## src/rtl/park_gate_ctrl.sv

```systemverilog
// Round-robin gate arbiter and barrier sequencer feeding the lot's car_in/car_out count path.
// Optional build macro EXIT_PRIORITY_EN: eligible exit lanes win over entry lanes, each group with its own pointer.
module park_gate_ctrl #(
  parameter int N_IN         = 2,
  parameter int N_OUT        = 2,
  parameter int CAPACITY     = 12,
  parameter int OPEN_TIMEOUT = 16,
  parameter int CLOSE_CYC    = 4,
  localparam int N           = N_IN + N_OUT,
  localparam int GW          = $clog2(N)
) (
  input  logic             clk,
  input  logic             rst,
  input  logic [N_IN-1:0]  entry_req,
  input  logic [N_OUT-1:0] exit_req,
  input  logic [N-1:0]     pass_det,
  input  logic [3:0]       free_spot,
  input  logic             parking_full,
  output logic [N-1:0]     gate_open,
  output logic [GW-1:0]    grant_id,
  output logic             car_in,
  output logic             car_out,
  output logic [N_IN-1:0]  entry_deny,
  output logic             timeout,
  output logic             busy
);

  localparam int TMAX = (OPEN_TIMEOUT > CLOSE_CYC) ? OPEN_TIMEOUT : CLOSE_CYC;
  localparam int TW   = $clog2(TMAX);

  typedef enum logic [1:0] {IDLE, OPEN, COMMIT, CLOSE} state_t;

  // Handshake: a lane request is a level; it is accepted when its barrier opens
  // (grant), and the passage completes only when that lane's pass_det is seen in OPEN.
  state_t         state_q, state_d;
  logic [TW-1:0]  timer_q, timer_d;
  logic [GW-1:0]  grant_q, grant_d;
  logic           timeout_q, timeout_d;
  logic [N-1:0]   elig;
  logic           pick_valid;
  logic [GW-1:0]  pick_id;
  logic           grant_fire;
  int             a_idx;

  always_comb begin
    elig = {exit_req & {N_OUT{free_spot < 4'(CAPACITY)}},
            entry_req & {N_IN{~parking_full}}};
  end

`ifdef EXIT_PRIORITY_EN
  logic [GW-1:0] ptr_in_q, ptr_in_d, ptr_out_q, ptr_out_d;
  logic          pick_exit;

  always_comb begin
    pick_valid = 1'b0;
    pick_exit  = 1'b0;
    pick_id    = '0;
    ptr_in_d   = ptr_in_q;
    ptr_out_d  = ptr_out_q;
    a_idx      = 0;
    for (int k = 0; k < N_OUT; k++) begin
      a_idx = int'(ptr_out_q) + k;
      if (a_idx >= N_OUT) a_idx = a_idx - N_OUT;
      if (!pick_valid && elig[GW'(N_IN + a_idx)]) begin
        pick_valid = 1'b1;
        pick_exit  = 1'b1;
        pick_id    = GW'(N_IN + a_idx);
        ptr_out_d  = (a_idx + 1 >= N_OUT) ? '0 : GW'(a_idx + 1);
      end
    end
    for (int k = 0; k < N_IN; k++) begin
      a_idx = int'(ptr_in_q) + k;
      if (a_idx >= N_IN) a_idx = a_idx - N_IN;
      if (!pick_valid && elig[GW'(a_idx)]) begin
        pick_valid = 1'b1;
        pick_id    = GW'(a_idx);
        ptr_in_d   = (a_idx + 1 >= N_IN) ? '0 : GW'(a_idx + 1);
      end
    end
  end

  always_ff @(posedge clk) begin
    if (!rst) begin
      ptr_in_q  <= '0;
      ptr_out_q <= '0;
    end else if (grant_fire) begin
      if (pick_exit) ptr_out_q <= ptr_out_d;
      else           ptr_in_q  <= ptr_in_d;
    end
  end
`else
  logic [GW-1:0] ptr_q, ptr_d;

  always_comb begin
    pick_valid = 1'b0;
    pick_id    = '0;
    ptr_d      = ptr_q;
    a_idx      = 0;
    for (int k = 0; k < N; k++) begin
      a_idx = int'(ptr_q) + k;
      if (a_idx >= N) a_idx = a_idx - N;
      if (!pick_valid && elig[GW'(a_idx)]) begin
        pick_valid = 1'b1;
        pick_id    = GW'(a_idx);
        ptr_d      = (a_idx + 1 >= N) ? '0 : GW'(a_idx + 1);
      end
    end
  end

  always_ff @(posedge clk) begin
    if (!rst)            ptr_q <= '0;
    else if (grant_fire) ptr_q <= ptr_d;
  end
`endif

  always_comb begin
    state_d    = state_q;
    timer_d    = timer_q + 1'b1;
    grant_d    = grant_q;
    timeout_d  = 1'b0;
    grant_fire = 1'b0;
    case (state_q)
      IDLE: begin
        timer_d = '0;
        if (pick_valid) begin
          grant_fire = 1'b1;
          grant_d    = pick_id;
          state_d    = OPEN;
        end
      end
      OPEN: begin
        // A pass seen on the expiry cycle still counts as a passage.
        if (pass_det[grant_q]) begin
          state_d = COMMIT;
          timer_d = '0;
        end else if (timer_q == TW'(OPEN_TIMEOUT - 1)) begin
          state_d   = CLOSE;
          timer_d   = '0;
          timeout_d = 1'b1;
        end
      end
      COMMIT: begin
        state_d = CLOSE;
        timer_d = '0;
      end
      CLOSE: begin
        if (timer_q == TW'(CLOSE_CYC - 1)) begin
          state_d = IDLE;
          timer_d = '0;
        end
      end
      default: begin
        state_d = IDLE;
        timer_d = '0;
      end
    endcase
  end

  always_ff @(posedge clk) begin
    if (!rst) begin
      state_q    <= IDLE;
      timer_q    <= '0;
      grant_q    <= '0;
      timeout_q  <= 1'b0;
      entry_deny <= '0;
    end else begin
      state_q    <= state_d;
      timer_q    <= timer_d;
      grant_q    <= grant_d;
      timeout_q  <= timeout_d;
      entry_deny <= entry_req & {N_IN{parking_full}};
    end
  end

  always_comb begin
    gate_open = '0;
    if (state_q == OPEN || state_q == COMMIT)
      gate_open = {{(N-1){1'b0}}, 1'b1} << grant_q;
    grant_id = grant_q;
    car_in   = (state_q == COMMIT) && (int'(grant_q) < N_IN);
    car_out  = (state_q == COMMIT) && (int'(grant_q) >= N_IN);
    timeout  = timeout_q;
    busy     = (state_q != IDLE);
  end

endmodule
```

## config.mk

```make
export PLATFORM = asap7
export DESIGN_NAME = park_gate_ctrl
export DESIGN_NICKNAME = d
export VERILOG_FILES = /design/src/rtl/park_gate_ctrl.sv
export SDC_FILE = /design/constraint.sdc
export NUM_CORES = 1
export LEC_CHECK = 0
export ABC_AREA = 1
export BUFFER_PORTS_ARGS = -buffer_cell BUFx4_ASAP7_75t_R
export CAP_MARGIN = 20
export CORE_UTILIZATION = 45
export CORNER = TC
export CTS_CLUSTER_DIAMETER = 25
export DETAILED_ROUTE_END_ITERATION = 8
export HOLD_SLACK_MARGIN = 8.0
export MAX_ROUTING_LAYER = M5
export PLACE_DENSITY = 0.69
export SLEW_MARGIN = 15
export SYNTH_ARGS = -nofsm -noshare
export SYNTH_HDL_FRONTEND = slang
export SYNTH_SLANG_ARGS = --single-unit
```

## constraint.sdc

```tcl
# times in ps, capacitances in fF
create_clock -name clk -period 680 [get_ports clk]
set_input_delay 34 -clock clk [delete_from_list [all_inputs] [get_ports clk]]
set_output_delay 34 -clock clk [all_outputs]
set_load 2 [all_outputs]
```

==> reports/results.ini <==
[clocking]
numCtsBuffers=3
cts_tree=built
insertion_delay_ps=42
clk_pin_slew_ps=26
cts-hold-fix-buffers=0
cts_root_buf=BUFx2
htree_levels=1
postCtsResizedCells=0
clock_sinks=13
clockBufferDepth=2
post-cts-setup-buffer-count=0

[pwr]
leakagePower_nw=16.8
p_sw_share_pct=53.5
switching_power_mw=0.131
p_per_area_nw_per_um2=11800
ir_drop_mv=3.22
p_clk_share_pct=7.5
p_comb_share_pct=72.6
finalPower_mw=0.245
internal_power_mw=0.114
power_frac_seq_pct=19.9

[routing]
drc=0
dr.pass1.iters=2
vias=1245
drtIter0Drc=25
vias_per_cell=5.63
drtAntennaViolNets=0
wl_per_cell_um=1.31
wl_um=290

[place]
place.detailed.hpwl_um=251
numPlacedInstances=217
placedInstanceArea_um2=20.3
port_buffers=24
gp_congestion=0.526

[global_routing]
first_global_vias=1246
grt_pass1_wl_um=522
grt_start_max_net_pins=11
track_usage_pct=7.65
grt_overflow=0

[finish]
fillers=226
diodes=0
nets=193
multi_input_area_um2=11.4
fin_area_um2=20.7
register_area_um2=3.79
stdcell_count=221
drive_above_1_share_pct=26.6
syn2layout_area_growth_pct=20.2

[min_path]
min_path_type=in -> reg

[yosys]
synth_area_leaders=DFFHQNx1 22%, AOI21x1 14%, OAI21x1 11%
ys_seq_area_share_pct=22.0
synth_cell_types=26
syn-mean-instance-area_um2=0.113
synth_flop_cell=DFFHQNx1
syn_nets=168
synth_top_cell_area_share_pct=22.0
synth_common_cells=24 x INVx1, 21 x AOI21x1, 17 x OAI21x1
async_flop_share_pct=0
synth_cells=153
synth_area_um2=17.2
yosysWarnings=1
synth.most_common_cell=INVx1
ys_ff_latch=13
yosysTopAreaCell=DFFHQNx1

[timing]
maxSlewViolCount=0
tns_ps=0
tightestPinTransition_ps=140
relSlewSlack_pct=56.2
rsz0062_at_grt=no
fin_worst_skew_ps=3.18
setup_viol=0
fin_crit_ps=346
finalCritPeriodShare_pct=50.9
finalHoldViolCount=0
fmaxAchievable_ghz=2.89

[floorplan]
design.die.area_um2=67.1
initial_core_util_pct=47.2
die_w_um=8.19
ios=27
die_y_um=8.19
coreArea_um2=36.6
fp-row-count=22

[worst_setup_path]
required_ps=712
crit_arrival_ps=378
cp-end-kind=register
r2r_slack_ps=334
startpoint_type=register
crit_type=reg -> reg
crit_fanout=10

[job]
drv_cap=0

[run_status]
status=completed

## power by group through the flow
stage	logic, mW	registers, mW	clock network (mW)
global route	0.188	0.0497	0.0195
CTS	0.179	0.0489	0.0187
global placement	0.176	0.0497	0
finish	0.178	0.0488	0.0184
detailed placement	0.179	0.0499	0
floorplan	0.169	0.0410	0
## critical path, cell delays in order, from the launching register on
cell	delay, ps
DFFHQNx1	106
XNOR2x1	69
INVx4	24
OAI21x1	19
NAND2x2	26
NAND2x2	18
NOR2x1	19
OR3x1	37
AOI21x1	13
## through the flow
stage                     setup WS, ps  util (%)  hold WS (ps)
after floorplan                    400         -          36.6
after global placement             335      55.5          65.8
after detailed placement           331      55.5          66.3
after CTS                          335      56.7          15.3
after global routing               319      56.7          13.1
final                              334      56.7          16.6
## state kept, by name, indices dropped and copies added, names as in the netlist
| signal | count |
|---|---|
| timer_q | 4 |
| entry_deny | 2 |
| grant_id | 2 |
| ptr_q | 2 |
| state_q | 2 |
| timeout | 1 |
## final timing paths
kind / from / end / cells after the start
setup / recovery: ptr_q[0] / ptr_q[1] / 8
hold / removal: entry_req[0] / entry_deny[0] / 2
setup reg to reg: ptr_q[0] / ptr_q[1] / 8
hold reg to reg: timer_q[0] / timer_q[0] / 1
## cell usage in the layout (no fill, tap or decap), drive strengths merged
cell type	instances
INV	28
BUF	28
AOI21	21
OAI21	17
NAND2	15
NOR2	14
DFFHQN	13
AND3	12
AO21	11
AND2	5
XOR2	2
OA21	2
NAND3	2
OA211	1
XNOR2	1
AOI211	1
OR3	1
AND5	1
NOR3	1
AND4	1
## metal layers
| layer | vias to the layer above | track usage, % | routed length, um |
|---|---|---|---|
| M7 | - | - | 0 |
| M5 | 0 | 2.64 | 10 |
| M1 | 548 | - | - |
| M3 | 44 | 12.1 | 145 |
| M2 | 643 | 12.9 | 117 |
| M6 | 0 | - | 0 |
| M4 | 10 | 0.921 | 15 |
## cell type report
type,instances,area share (%)
inverter,28,6.47
clock buffer,4,2.04
tap,44,6.19
timing repair buffer,24,11.8
multi-input combinational,108,55.2
sequential,13,18.3
## cell families after synthesis
kind of cell	count (synthesis)	synth area share, %
compound gates	53	34.2
flops	13	22.0
simple gates	52	29.2
buf+inv	32	11.7
xor+xnor	3	2.87
Note: power is estimated with default switching activity, not from simulation.
